$ cat config.mk
export PLATFORM = asap7
export DESIGN_NAME = prefetch_fetch_unit
export DESIGN_NICKNAME = d
export VERILOG_FILES = /design/src/rtl/prefetch_fetch_unit_pkg.sv /design/src/rtl/prefetch_fetch_unit_sync_fifo.sv /design/src/rtl/prefetch_fetch_unit.sv
export SDC_FILE = /design/constraint.sdc
export NUM_CORES = 1
export LEC_CHECK = 0
export ABC_CLOCK_PERIOD_IN_PS = 555
export BUFFER_PORTS_ARGS = -buffer_cell BUFx2_ASAP7_75t_R
export CELL_PAD_IN_SITES_DETAIL_PLACEMENT = 1
export CELL_PAD_IN_SITES_GLOBAL_PLACEMENT = 2
export CORE_AREA = 1 1 19.5 19.7
export CORNER = TC
export CTS_BUF_LIST = BUFx8_ASAP7_75t_R BUFx16f_ASAP7_75t_R
export DETAILED_ROUTE_END_ITERATION = 8
export DIE_AREA = 0 0 20.5 20.7
export HOLD_SLACK_MARGIN = 12.0
export PLACE_DENSITY = 0.84
export SYNTH_ARGS = -nofsm -noshare
export SYNTH_HDL_FRONTEND = slang
export SYNTH_SLANG_ARGS = --single-unit
$ cat constraint.sdc
# times in ps, capacitances in fF
create_clock -name clock -period 555 [get_ports clock]
set_clock_uncertainty 15 [all_clocks]
set_input_delay 27.75 -clock clock [delete_from_list [all_inputs] [get_ports clock]]
set_output_delay 27.75 -clock clock [all_outputs]
set_load 1 [all_outputs]
$ cat src/rtl/prefetch_fetch_unit_pkg.sv
// Shared constants for the instruction-fetch front end.
// Latency: n/a (constants and helpers only).
// Backpressure: n/a.
package prefetch_fetch_unit_pkg;

    // Byte distance between consecutive RV32I instructions
    localparam int PC_INCR = 4;

    // Default geometry of the fetch engine
    localparam int DEFAULT_PC_WIDTH   = 9;
    localparam int DEFAULT_XLEN       = 32;
    localparam int DEFAULT_FIFO_DEPTH = 4;
    localparam int DEFAULT_RESET_PC   = 0;

    // One prefetch entry holds {pc, instruction}
    function automatic int entry_width(input int pc_w, input int xlen);
        return pc_w + xlen;
    endfunction

endpackage

$ cat src/rtl/prefetch_fetch_unit_sync_fifo.sv
// Generic synchronous FIFO with flush, used as the prefetch buffer.
// Latency: a pushed entry becomes visible at the head one cycle later (no bypass).
// Backpressure: push ignored when full, pop ignored when empty; flush wins over both.
module sync_fifo #(
    parameter int WIDTH = 8,
    parameter int DEPTH = 4,
    localparam int AW = $clog2(DEPTH),
    localparam int CW = AW + 1
) (
    input  logic             clock,
    input  logic             reset,
    input  logic             push,
    input  logic [WIDTH-1:0] push_dat,
    input  logic             pop,
    input  logic             flush,
    output logic [WIDTH-1:0] head_dat,
    output logic             full,
    output logic             empty,
    output logic [CW-1:0]    count
);

    logic [WIDTH-1:0] mem [DEPTH];
    logic [AW-1:0]    wr_ptr;
    logic [AW-1:0]    rd_ptr;
    logic             do_push;
    logic             do_pop;

    assign full     = (count == CW'(DEPTH));
    assign empty    = (count == '0);
    assign do_push  = push && !full && !flush;
    assign do_pop   = pop && !empty && !flush;
    assign head_dat = mem[rd_ptr];

    // Storage is not reset; occupancy alone decides what is valid
    always_ff @(posedge clock) begin
        if (do_push) begin
            mem[wr_ptr] <= push_dat;
        end
    end

    // Pointer and occupancy update; reset and flush both empty the queue
    always_ff @(posedge clock) begin
        if (reset || flush) begin
            wr_ptr <= '0;
            rd_ptr <= '0;
            count  <= '0;
        end else begin
            if (do_push) begin
                wr_ptr <= wr_ptr + AW'(1);
            end
            if (do_pop) begin
                rd_ptr <= rd_ptr + AW'(1);
            end
            case ({do_push, do_pop})
                2'b10:   count <= count + CW'(1);
                2'b01:   count <= count - CW'(1);
                default: count <= count;
            endcase
        end
    end

endmodule

$ cat src/rtl/prefetch_fetch_unit.sv
// Decoupled RV32I fetch engine: issues word reads, buffers {pc, instr}, feeds decode.
// Latency: request to decode_valid is 2 cycles (1 memory + 1 FIFO), also after a redirect.
// Backpressure: decode_ready low fills the FIFO; issue stops when buffered + in-flight reaches depth.
module prefetch_fetch_unit
    import prefetch_fetch_unit_pkg::*;
#(
    parameter int                  PC_WIDTH   = DEFAULT_PC_WIDTH,
    parameter int                  XLEN       = DEFAULT_XLEN,
    parameter int                  FIFO_DEPTH = DEFAULT_FIFO_DEPTH,
    parameter logic [PC_WIDTH-1:0] RESET_PC   = PC_WIDTH'(DEFAULT_RESET_PC),
    localparam int                 CW         = $clog2(FIFO_DEPTH) + 1
) (
    input  logic                clock,
    input  logic                reset,
    output logic                imem_request,
    output logic [PC_WIDTH-3:0] imem_address,
    input  logic [XLEN-1:0]     imem_data,
    input  logic                redirect_valid,
    input  logic [PC_WIDTH-1:0] redirect_address,
    output logic                decode_valid,
    input  logic                decode_ready,
    output logic [XLEN-1:0]     decode_instruction,
    output logic [PC_WIDTH-1:0] decode_pc,
    output logic [CW-1:0]       fifo_count
);

    localparam int EW = entry_width(PC_WIDTH, XLEN);

    logic [PC_WIDTH-1:0] fetch_pc;
    logic [PC_WIDTH-1:0] inflight_pc;
    logic [PC_WIDTH-1:0] issue_pc;
    logic                inflight;
    logic                inflight_epoch;
    logic                epoch;
    logic                redir;
    logic                push;
    logic                pop;
    logic                full;
    logic                empty;
    logic [CW-1:0]       count;
    logic [CW:0]         credit_used;
    logic [EW-1:0]       head;
    logic                redirect_offset_unused;

    // Byte offset of a redirect target is meaningless for word fetch
    assign redirect_offset_unused = ^redirect_address[1:0];

    // A redirect asserted during reset has no effect
    assign redir    = redirect_valid && !reset;
    assign issue_pc = redir ? {redirect_address[PC_WIDTH-1:2], 2'b00} : fetch_pc;

    // Credits: every buffered entry and the one outstanding read hold a FIFO slot
    assign credit_used  = {1'b0, count} + {{CW{1'b0}}, inflight};
    assign imem_request = !reset && (redir || (credit_used < (CW + 1)'(FIFO_DEPTH)));
    assign imem_address = issue_pc[PC_WIDTH-1:2];

    // A returning word is kept only if no flush happened since it was issued
    assign push = inflight && (inflight_epoch == epoch) && !redir && !reset;

    assign decode_valid       = !reset && !empty && !redirect_valid;
    assign pop                = decode_valid && decode_ready;
    assign decode_pc          = reset ? '0 : head[EW-1 -: PC_WIDTH];
    assign decode_instruction = reset ? '0 : head[XLEN-1:0];
    assign fifo_count         = reset ? '0 : count;

    // PC advance, flush epoch and outstanding-read bookkeeping
    always_ff @(posedge clock) begin
        if (reset) begin
            fetch_pc       <= RESET_PC;
            epoch          <= 1'b0;
            inflight       <= 1'b0;
            inflight_pc    <= '0;
            inflight_epoch <= 1'b0;
        end else begin
            if (redir) begin
                epoch <= ~epoch;
            end
            inflight <= imem_request;
            if (imem_request) begin
                inflight_pc    <= issue_pc;
                inflight_epoch <= redir ? ~epoch : epoch;
                fetch_pc       <= issue_pc + PC_WIDTH'(PC_INCR);
            end
        end
    end

    sync_fifo #(
        .WIDTH (EW),
        .DEPTH (FIFO_DEPTH)
    ) u_fifo (
        .clock    (clock),
        .reset    (reset),
        .push     (push),
        .push_dat ({inflight_pc, imem_data}),
        .pop      (pop),
        .flush    (redir),
        .head_dat (head),
        .full     (full),
        .empty    (empty),
        .count    (count)
    );

    // The credit scheme must never let a response arrive at a full buffer
    assert property (@(posedge clock) disable iff (reset) !(push && full));

endmodule

Word-level counts from Yosys, hierarchy flattened
Memories as Yosys holds them, arrays and structs flattened. A register that Yosys moved wholly into a read port is not among the register bits.
Cells that the tools add are included.
{"block": "classes", "n_lt_le_gt_ge": 1, "eq_ne": 4, "n_addsub": 6, "n_bitwise": 1, "mux": 10, "n_reduce_logical": 21}
{"cell": "$mux W32", "count": 1}
{"cell": "$mux W9", "count": 2}
{"cell": "$logic_and A1 B1 Y1", "count": 12}
{"cell": "$add A9 B3 Y9 const B", "count": 1}
{"cell": "$pmux W3 S2", "count": 1}
{"cell": "$logic_not A1 Y1", "count": 5}
{"cell": "$add A2 B1 Y2 const B", "count": 2}
{"cell": "$add A3 B1 Y4", "count": 1}
{"cell": "$lt A4 B3 Y1 const B", "count": 1}
{"cell": "$mux W2", "count": 2}
{"cell": "$add A3 B1 Y3 const B", "count": 1}
{"cell": "$eq A3 B3 Y1 const B", "count": 1}
{"cell": "$logic_not A3 Y1", "count": 1}
{"cell": "$mux W1", "count": 3}
{"cell": "$mux W3", "count": 1}
{"cell": "$sub A3 B1 Y3 const B", "count": 1}
{"cell": "$eq A2 B1 Y1 const B", "count": 1}
{"cell": "$eq A2 B2 Y1 const B", "count": 1}
{"cell": "$logic_or A1 B1 Y1", "count": 2}
{"cell": "$reduce_bool A2 Y1", "count": 1}
{"cell": "$eq A1 B1 Y1", "count": 1}
{"cell": "$not A1 Y1", "count": 1}
{"block": "totals", "in_bits": 45, "out_inout_bits": 53, "ram_bits": 164, "mem_count": 1, "regBits": 28}
{"name": "u_fifo.mem", "depth": 4, "width": 41, "read_ports": 1, "rd_ports_with_merged_regs": 1, "wr": 1, "line": "prefetch_fetch_unit_sync_fifo.sv:22", "source": "logic [WIDTH-1:0] mem [DEPTH];"}

Longest topological paths before layout
Gate-level depths: netlist (run 1).
{"block": "logic_depth", "depth_word": 9, "mapped_depth": 9, "ltp_nobuf": 7}

Modules after synthesis
Synthesis (run 1) repeated with hierarchy kept, for this count alone.
{"block": "unflattened", "cells_unflattened": 1113, "area_unflattened_um2": 143.642}
{"module": "sync_fifo", "area_each_um2": 122.049, "n_inst": 1, "cells_each": 920, "seq_area_each_um2": 50.447}
{"module": "prefetch_fetch_unit", "area_each_um2": 21.593, "n_inst": 1, "cells_each": 193, "seq_area_each_um2": 4.957}

Least setup slack after synthesis (run 1)
No wires, ideal clock.
{"block": "synth_timing", "kind": "reg-to-reg", "startpoint": "reg u_fifo.count[0]", "endpoint": "mem u_fifo.mem[3][22] (netlist name)", "stages_incl_launch_ff": 9, "n_path_buf": 3, "period_less_slack_ps": 298.1, "arrival_time_ps": 265.4, "t_required_ps": 522.3, "slack_ps": 256.9, "path_cell_list": "DFFHQNx1 > BUFx3 > AND2x2 > AOI211x1 > AND3x1 > BUFx3 > BUFx3 > AND2x2 > AO21x2"}
{"block": "synth_via", "elab_chain_len": 6}
{"item": "start: declaration", "line": "prefetch_fetch_unit_sync_fifo.sv:19", "source": "output logic [CW-1:0] count"}
{"item": "start signal: assignment", "line": "prefetch_fetch_unit_sync_fifo.sv:55", "source": "2'b10: count <= count + CW'(1);"}
{"item": "start signal: assignment", "line": "prefetch_fetch_unit_sync_fifo.sv:56", "source": "2'b01: count <= count - CW'(1);"}
{"item": "start signal: assignment", "line": "prefetch_fetch_unit_sync_fifo.sv:57", "source": "default: count <= count;"}
{"item": "$eq A3 B3 Y1", "line": "prefetch_fetch_unit_sync_fifo.sv:28", "source": "assign full = (count == CW'(DEPTH));"}
{"item": "$logic_not A1 Y1", "line": "prefetch_fetch_unit_sync_fifo.sv:30", "source": "assign do_push = push && !full && !flush;"}
{"item": "$logic_and A1 B1 Y1 (2 in a row)", "line": "prefetch_fetch_unit_sync_fifo.sv:30"}
{"item": "$mux W1", "line": "prefetch_fetch_unit_sync_fifo.sv:36", "source": "if (do_push) begin"}
{"item": "$mux W1 (not written as such)", "line": "prefetch_fetch_unit_sync_fifo.sv:37", "source": "mem[wr_ptr] <= push_dat;"}
{"item": "end: declaration", "line": "prefetch_fetch_unit_sync_fifo.sv:22"}
No other way between the ends.

==> impl_results.md, run 1 <==
- Status: finished clean
- Core area: 339 um2
- Worst-Margin Slew: 213 ps
- Final period util: between 70% and 80%
- PostCTS Resize Cnt: 0
- Final Instance Area: 151 um2
- WS Path Type: flop to output pin
- DRT Pass-1 Iters: 4
- Post-synth top area share: a little over 40%
- Vias in the first global route: 8834
- I/O Pins: 98
- Slew margin rel.: 33.5%
- Pwr Density: 7530 nW/um2
- # diodes: 0
- Sink Count: 182
- Biggest area consumer among synthesized cells: DFFHQNx1
- Largest net degree at the start of global routing: between 70 and 80
- Initial core utilization: 37.7%
- Vias: 9133
- CP Launch Type: flop
- Synth unique cells: 33
- DRT iter0 DRCs: 190
- Dpl hpwl: 1.56 mm
- Clock Tree Root: BUFx8
- Util after Layout: 44.5%
- Final setup violation count: 0
- Syn. warnings: 1
- NumNets Final: 1249
- CTS clk-pin slew, worst paths: 14 ps
- Crit path DAT: 393 ps
- Total wire length: roughly 2.7 mm
- Ys flop type: DFFHQNx1
- Crit-path slowest cell: DFFHQNx3
- CP Capture Type: output pin
- IO Port Bufs: 93
- Worst skew pair latency: between 70 and 80 ps
- R2R depth: 8
- First-pass GRT wire length: 4.29 mm
- FF-to-FF Start: u_fifo.count[0]$_SDFFE_PP0P_
- Drt drc: 0
- Hold Path Class: input pin to flop
- CTS Buffer Depth: 2
- Seq pwr share: a little over two fifths
- #FFs+latches synth: approximately 180
- Num CTS Buffers: 17
- Fmax: about 2.3 GHz
- NetSw: 0.000274 W
- Final hold violation count: 0
- FF-to-FF setup slack: approximately 130 ps
- Syn Area/Cell: around 0.13 um2
- Final Max Tran Viols: 0
- Global route overflow: 0
- Count leader, synth: DFFHQNx1
- Die Span Y: just over 20 um
- Antenna Nets Post-Route: 0
- Share of cells above drive strength 1: 46.3%
- Synthesis-to-layout area growth: 17.9%
- Slowest stage delay, CP: 143 ps
- RD Place Congestion: 0.523
- H-tree Lvls: 4
- Total Routing Usage GR: ~7.9%
- Clock power frac: between 30% and 40%
- CP max FO: 57
- Final Power: between 0.001 and 0.0015 W
- TritonCTS clock tree: built
- # fillers: 2230
- DIE AREA: 424 um2
- Finished Layout Cells: 1352
- Required time worst endpoint: 512 ps
- Worst vdd ir: 3.00 mV
- Async S/R FF share, synth: 0%
- Post-Syn Area: 128 um2
- CP Capture Point: decode_instruction[26]
- Maxcap violations: 0
- Cell area after placement: 132 um2
- Setup Fix Bufs, Post-CTS: 0
- Top cells by count, synth: DFFHQNx1, NAND2x1, INVx1
- Top cells by area, synth: DFFHQNx1, NAND2x1, OA211x2, AO21x1, OA21x2
- Die Wd: just over 20 um
- Vias per Instance: ~6.8
- Routed len/inst: approximately 2.0 um
- Cell Chain, Critical Path: BUFx6f > NAND2x1 > OA211x2 > OA21x2 > BUFx2
- Floorplan row count: 68
- Capture point of the worst reg-to-reg path: u_fifo.mem[1][11]$_DFFE_PP_
- Final TNS setup: 0 ps
- Post-synthesis sequential area ratio: roughly 42%
- Switch share: approximately a quarter
- Hold path startpoint: imem_data[23]
- Placed Instances: 1162
- CTS Hold Bufs: 159
- Final worst path period need: around 440 ps
- Synthesized instance count: slightly above 1000
- Internal power: around 0.00086 W
- P_leak: roughly 150 nW
- Logic pwr share: 18.9%
- RSZ-0062 raised after global routing: no
-- worst max-delay path: cells and delay by family (launching register included) --
family / cells / cell delay, ps
compound gates: 2 / 62
buf+inv: 2 / 76
flops: 1 / 143
simple gates: 1 / 14
-- how the worst min path moves through the flow --
| stage | slack [ps] | cells past startpoint | endpoint |
|---|---|---|---|
| after floorplan | 21 | 1 | u_fifo.mem[1][10]$_DFFE_PP_ |
| after global placement | 43 | 1 | fetch_pc[4]$_SDFFE_PP0P_ |
| after detailed placement | 43 | 2 | u_fifo.mem[0][2]$_DFFE_PP_ |
| after CTS | 12 | 5 | u_fifo.mem[0][5]$_DFFE_PP_ |
| after global routing | 13 | 5 | u_fifo.mem[1][23]$_DFFE_PP_ |
| final | 15 | 5 | u_fifo.mem[1][23]$_DFFE_PP_ |
-- final cells by class --
| cell class | instances | area [um2] | share of cell area, % |
|---|---|---|---|
| clock buffer | 22 | 6.77 | 4.49 |
| clock inverter | 9 | 0.685 | 0.455 |
| tie | 2 | 0.0875 | 0.0580 |
| sequential | 182 | 53.1 | 35.2 |
| tap | 136 | 3.97 | 2.63 |
| multi-input combinational | 623 | 61.3 | 40.6 |
| inverter | 110 | 4.84 | 3.21 |
| timing repair buffer | 268 | 20.1 | 13.3 |
-- through the flow --
step | setup WS, ps | hold slack, ps
after global routing | 103 | 12.6
after CTS | 116 | 12.3
after floorplan | 257 | 20.9
final | 119 | 15.0
after global placement | 142 | 43.0
after detailed placement | 139 | 43.1
-- sequential cells by signal, indices dropped and copies added (netlist names), 2 cells and up, named ones only --
name and count:
u_fifo.rd_ptr 2, u_fifo.mem 156, fetch_pc 7, u_fifo.count 3, u_fifo.wr_ptr 2, inflight_pc 7
-- layout by cell type, fill, tap and decap left out, types with 2 or more instances in the layout --
master,Yosys,routed
XNOR2x2,5,5
INVx6,0,2
INVx2,1,4
INVx1,109,110
NAND2x1,116,116
INVx3,0,2
AOI211x1,4,4
AND3x1,12,12
AND2x2,40,40
AND4x1,35,35
AO21x2,48,48
BUFx3,13,11
AO21x1,90,90
BUFx6f,10,5
OR3x1,8,8
OA21x2,74,74
OAI21x1,4,4
AND5x1,2,2
DFFHQNx1,182,181
OR4x1,4,4
TIELOx1,1,2
XOR2x2,2,2
OA211x2,86,86
NAND3x1,2,2
AO211x2,2,2
NOR2x1,77,77
BUFx16f,0,20
AOI21x1,2,2
OR2x2,5,5
BUFx2,62,252
BUFx8,0,2
-- routing by layer --
layer	GRT usage (%)	wire, um	share of wire, %	vias up
M1	-	-	-	3740
M7	0	0	0	-
M5	1.89	59	2.2	0
M2	18.6	1150	43	5002
M3	15.7	1300	48	323
M6	0	0	0	0
M4	2.11	194	7.2	68
-- kinds of logic (layout without fill, tap and decap cells) --
family                    after synthesis  after routing  share of synthesized area (%)
other                                   1              2                         0.0342
and+or+nand+nor                       302            302                           21.3
DFF                                   182            182                           41.5
buffers and inverters                 201            409                           10.6
AOI/OAI and AO/OA                     314            314                           25.7
xor gates and xnor gates                7              7                          0.878
-- power groups by stage --
stage          clock network (W)  logic, W  registers [W]
2_1_floorplan                  0  0.000157       0.000498
3_3_place_gp                   0  0.000186       0.000501
3_5_place_dp                   0  0.000188       0.000502
4_1_cts                 0.000434  0.000216       0.000491
5_1_grt                 0.000446  0.000227       0.000493
6_report                0.000430  0.000215       0.000491
(Power assumes the default switching activity.)
==> run 2, diff against run 1 <==
- ABC_CLOCK_PERIOD_IN_PS: 555 -> 440
- clock period: 555 -> 440 ps (I/O delays scaled with it)
==> run 2 against run 1 <==
Compared with the run above: critical path depth fell by 1; register-to-register slack lost 60 ps; final cell count is 2.1% higher; global-route usage rose by 0.17 points; hold slack better by 2.9 ps; clock power up 26%; power is 26% higher; largest power group unchanged; via count grew 2.2%; first-iteration DRC count grew 4.2%; worst setup slack worse by 79 ps; sequential share of layout area fell by 0.55 points; combinational power increased by 28%.
==> impl_results.md, run 2 (synthesized netlist as in run 1, its figures left out) <==
- Share of cells above drive strength 1: 47.6%
- Die Span Y: 20.7 um
- Crit path DAT: 364 ps
- Status: finished clean
- Crit-path slowest cell: DFFHQNx3
- Maxcap violations: 0
- R2R depth: 7
- Total Routing Usage GR: 8.04%
- Floorplan row count: 68
- IO Port Bufs: between 90 and 100
- Regs by FF count: u_fifo.mem: 156 flops, fetch_pc: 7 flops, inflight_pc: 7 flops
- Routed len/inst: 1.99 um
- Setup Fix Bufs, Post-CTS: 0
- Final Max Tran Viols: 0
- P_leak: 150 nW
- Final TNS setup: 0 ps
- Capture point of the worst reg-to-reg path: u_fifo.mem[1][28]$_DFFE_PP_
- Die Wd: slightly above 20 um
- Wire length on M4: 171 um
- Synthesis-to-layout area growth: 19.8%
- NumNets Final: 1277
- CP Capture Type: output pin
- DIE AREA: 424 um2
- CTS clk-pin slew, worst paths: 14 ps
- Most common cell after layout, fill and taps aside: BUFx2
- RSZ-0062 raised after global routing: no
- WS Path Type: flop to output pin
- Setup WS pre-CTS: 91.0 ps
- Antenna Nets Post-Route: 0
- Global route overflow: 0
- Cell Chain, Critical Path: BUFx24 > OA211x2 > OA21x2 > BUFx2
- CTS Hold Bufs: about 180
- Dpl hpwl: between 1.5 and 2 mm
- Hold path startpoint: redirect_address[4]
- Cell area after placement: 132 um2
- Register area: 53.1 um2
- DRT iter0 DRCs: 198
- Most frequent cells in the layout: BUFx2, DFFHQNx1, NAND2x1
- # diodes: 0
- Vias: 9334
- Hold Path Class: input pin to flop
- Worst hold path endpoint: inflight_pc[4]$_SDFFE_PP0P_
- Vias in the first global route: 9015
- Largest Register: u_fifo.mem
- Sink Count: 182
- Slowest stage delay, CP: 105 ps
- CTS Buffer Depth: 2
- TritonCTS clock tree: built
- Clock Tree Root: BUFx8
- Worst hold path depth: 6
- Final period util: 91.0%
- Vias per Instance: 6.76
- Routed M2 length: 1.19 mm
- Worst setup margin: 39.4 ps
- FF-to-FF Start: u_fifo.count[1]$_SDFFE_PP0P_
- Fmax: 2.50 GHz
- PostCTS Resize Cnt: 0
- Final setup violation count: 0
- CP Launch Type: flop
- Worst skew pair latency: 80 ps
- Final hold violation count: 0
- DRT Pass-1 Iters: 3
- Final worst path period need: 401 ps
- Required time worst endpoint: 403 ps
- First-pass GRT wire length: 4.40 mm
- Worst-Margin Slew: about 150 ps
- Area of the multi-input gates: 61.3 um2
- FF-to-FF setup slack: 65 ps
- Max reg flops: between 150 and 200
- WL M3: around 1.3 mm
- Largest net degree at the start of global routing: 85
- Initial core utilization: between 30% and 40%
- Worst vdd ir: between 3 and 4 mV
- Core area: approximately 340 um2
- # fillers: ~2200
- CP max FO: 84
- Total wire length: 2.75 mm
- Num CTS Buffers: 17
- Pwr Density: 9370 nW/um2
- Final Instance Area: 153 um2
- Slew margin rel.: 52.9%
- H-tree Lvls: 4
- I/O Pins: 98
- RD Place Congestion: 0.522
- Drt drc: 0
-- run 2: cell types whose count changed in the layout (fill, tap and decap cells not counted) --
cell,delta
INVx3,+2
BUFx2,+23
INVx6,-1
INVx1,-1
BUFx24,+1
BUFx3,+5
BUFx6f,-1
-- run 2: per-stage QoR --
stage | hold slack, ps | util [%] | std cells | total power [W]
detailed placement | 37.6 | 39.1 | 1167 | 0.000870
global route | 16.6 | 45.2 | 1380 | 0.00147
CTS | 13.8 | 45.2 | 1380 | 0.00144
floorplan | 15.2 | - | 1008 | 0.000825
finish | 17.9 | 45.2 | 1380 | 0.00143
global placement | 37.6 | 39.1 | 1167 | 0.000869
-- run 2: worst max-delay path by stage --
| stage | end | start | cells past startpoint |
|---|---|---|---|
| after floorplan | u_fifo.mem[3][22]$_DFFE_PP_ | u_fifo.count[0]$_SDFFE_PP0P_ | 8 |
| after global placement | u_fifo.mem[1][26]$_DFFE_PP_ | u_fifo.count[1]$_SDFFE_PP0P_ | 5 |
| after detailed placement | u_fifo.mem[1][26]$_DFFE_PP_ | u_fifo.count[1]$_SDFFE_PP0P_ | 5 |
| after CTS | decode_instruction[0] | flop | 5 |
| after global routing | decode_pc[2] | flop | 4 |
| final | decode_pc[2] | flop | 4 |
-- run 2: worst max-delay path, delay by kind of cell, from the launching register on --
family	cells	cell delay (ps)
AOI/OAI and AO/OA	2	78
buffers and inverters	2	73
DFF	1	105
-- run 2: where the power goes --
part	switching, W	leakage (nW)	internal, W
Sequential	0.0000416	40.5	0.000577
Clock	0.000208	11.4	0.000333
Combinational	0.0000967	97.7	0.000178
Total	0.000347	150	0.00109
-- run 2: cell type report --
class                      count  share of cell area, %
clock buffer                  22                   4.42
timing repair buffer         296                   14.7
multi-input combinational    623                   40.0
tap                          136                   2.59
tie                            2                 0.0571
clock inverter                 9                  0.438
inverter                     110                   3.16
sequential                   182                   34.7
-- run 2: routing by layer --
metal | part of all wire [%] | vias to the layer above | track usage, %
M5 | 1.9 | 0 | 1.74
M3 | 49 | 302 | 16.3
M4 | 6.2 | 52 | 2.11
M7 | 0 | - | 0
M2 | 43 | 5184 | 18.9
M6 | 0 | 0 | 0
M1 | - | 3796 | -
==> run 3, diff against run 2 <==
- BUFFER_PORTS_ARGS: -buffer_cell BUFx2_ASAP7_75t_R -> -buffer_cell BUFx4_ASAP7_75t_R
==> run 3 against run 2 <==
Compared with the run above: non-clock buffer count is 26 lower; worst setup slack improved by 2.5 ps; via count is 1.8% lower; critical path depth unchanged; critical path type unchanged; largest power group unchanged.
==> impl_results.md, run 3 (synthesized netlist as in run 1, its figures left out) <==
- Initial core utilization: 37.7%
- DIE AREA: 424 um2
- Antenna Nets Post-Route: 0
- Share of cells above drive strength 1: 46.6%
- NumNets Final: 1251
- Largest Register: u_fifo.mem
- Most common cell after layout, fill and taps aside: DFFHQNx1
- Final period util: 90.5%
- Pwr Density: 9480 nW/um2
- # diodes: 0
- First-pass GRT wire length: ~4.4 mm
- Regs by FF count: u_fifo.mem: 156 flops, fetch_pc: 7 flops, inflight_pc: 7 flops
- Global route overflow: 0
- Seq pwr share: 42.0%
- Clock power frac: 38.4%
- RD Place Congestion: ~0.52
- Vias: 9169
- Max reg flops: 156
- Synthesis-to-layout area growth: 21.3%
- Final Instance Area: 155 um2
- Fmax: between 2 and 3 GHz
- Largest net degree at the start of global routing: 67
- CP Capture Point: decode_instruction[16]
- # fillers: 2212
- Sink Count: approximately 180
- R2R depth: 7
- Total wire length: 2.75 mm
- Logic pwr share: around 20%
- NetSw: approximately 0.00037 W
- Core area: 339 um2
- Final TNS setup: 0 ps
- Setup Fix Bufs, Post-CTS: 0
- Slew margin rel.: 54.9%
- Final worst path period need: about 400 ps
- I/O Pins: 98
- Final setup violation count: 0
- Status: finished clean
- Total Routing Usage GR: under 10%
- TritonCTS clock tree: built
- Drt drc: 0
- CTS Hold Bufs: 154
- Cell area after placement: 135 um2
- Dpl hpwl: ~1.6 mm
- Crit path DAT: 361 ps
- CTS Buffer Depth: 2
- Vias per Instance: between 6 and 7
- Die Wd: 20.5 um
- IO Port Bufs: 93
- Hold Path Class: input pin to flop
- WS Path Type: flop to output pin
- Die Span Y: slightly above 20 um
- FF-to-FF setup slack: 58 ps
- Setup WS pre-CTS: ~81 ps
- DRT iter0 DRCs: 188
- Num CTS Buffers: 17
- Internal power: 0.00110 W
- CP max FO: 66
- CTS clk-pin slew, worst paths: 16 ps
- Capture point of the worst reg-to-reg path: u_fifo.mem[0][26]$_DFFE_PP_
- Required time worst endpoint: approximately 400 ps
- Final Max Tran Viols: 0
- DRT Pass-1 Iters: 4
- Worst skew pair latency: between 80 and 90 ps
- P_leak: 153 nW
- Maxcap violations: 0
- FF-to-FF Start: u_fifo.count[2]$_SDFFE_PP0P_
- Floorplan row count: a little under 70
- Worst-Margin Slew: approximately 140 ps
- Clock Tree Root: BUFx8
- CP Launch Type: flop
- Worst vdd ir: just under 4 mV
- Worst setup margin: approximately 42 ps
- Most frequent cells in the layout: DFFHQNx1, BUFx2, NAND2x1
- Switch share: 25.3%
- H-tree Lvls: 4
- Routed len/inst: roughly 2.0 um
- Vias in the first global route: 9026
- RSZ-0062 raised after global routing: no
- PostCTS Resize Cnt: 0
- Final hold violation count: 0
- CP Capture Type: output pin
## run 3: cell count changes in the layout (fill, tap and decap cells not counted), moves of 2 or more
cell | before | now
CKINVDCx6p67 | 0 | 3
CKINVDCx5p33 | 0 | 2
INVx2 | 4 | 2
INVx3 | 4 | 0
INVx8 | 0 | 2
BUFx4 | 0 | 93
BUFx2 | 275 | 155
BUFx3 | 16 | 18
## run 3: final cells by class
class,instances,area [um2],share of cell area [%]
multi-input combinational,623,61.3,39.5
sequential,182,53.1,34.2
timing repair buffer,270,23.0,14.8
clock buffer,21,6.44,4.15
inverter,110,4.84,3.12
tap,136,3.97,2.56
clock inverter,11,2.42,1.56
tie,2,0.0875,0.0564
## run 3: worst max-delay path, stage by stage (launching register included)
cell and delay [ps]:
DFFHQNx3 98, BUFx10 54, OA211x2 54, OA21x2 24, BUFx4 26
## run 3: worst min path at each step
stage	startpoint	to	slack [ps]	depth (start not counted)
floorplan	imem_data[10]	u_fifo.mem[1][10]$_DFFE_PP_	15	1
global placement	imem_data[11]	u_fifo.mem[1][11]$_DFFE_PP_	43	2
detailed placement	imem_data[12]	u_fifo.mem[1][12]$_DFFE_PP_	43	2
CTS	imem_data[31]	u_fifo.mem[0][31]$_DFFE_PP_	12	5
global route	imem_data[4]	u_fifo.mem[0][4]$_DFFE_PP_	13	5
finish	imem_data[31]	u_fifo.mem[0][31]$_DFFE_PP_	14	5
## run 3: power by group through the flow
stage	registers, W	logic, W	clock network (W)
floorplan	0.000628	0.000197	0
global placement	0.000633	0.000252	0
CTS	0.000619	0.000289	0.000570
global route	0.000620	0.000303	0.000586
detailed placement	0.000633	0.000254	0
finish	0.000618	0.000288	0.000564
## run 3: through the flow
step                std cells  total power [W]  util [%]  hold WS [ps]
floorplan                1008         0.000825         -          15.2
global placement         1168         0.000885      39.8          42.8
detailed placement       1168         0.000887      39.8          42.8
CTS                      1354          0.00148      45.7          12.2
global route             1355          0.00151      45.7          13.4
finish                   1355          0.00147      45.7          14.0
## run 3: per-layer routing
metal	routed length (um)	track usage [%]
M2	1170	18.0
M3	1380	16.7
M4	146	1.95
M5	53	1.79
M6	0	0
M7	0	0
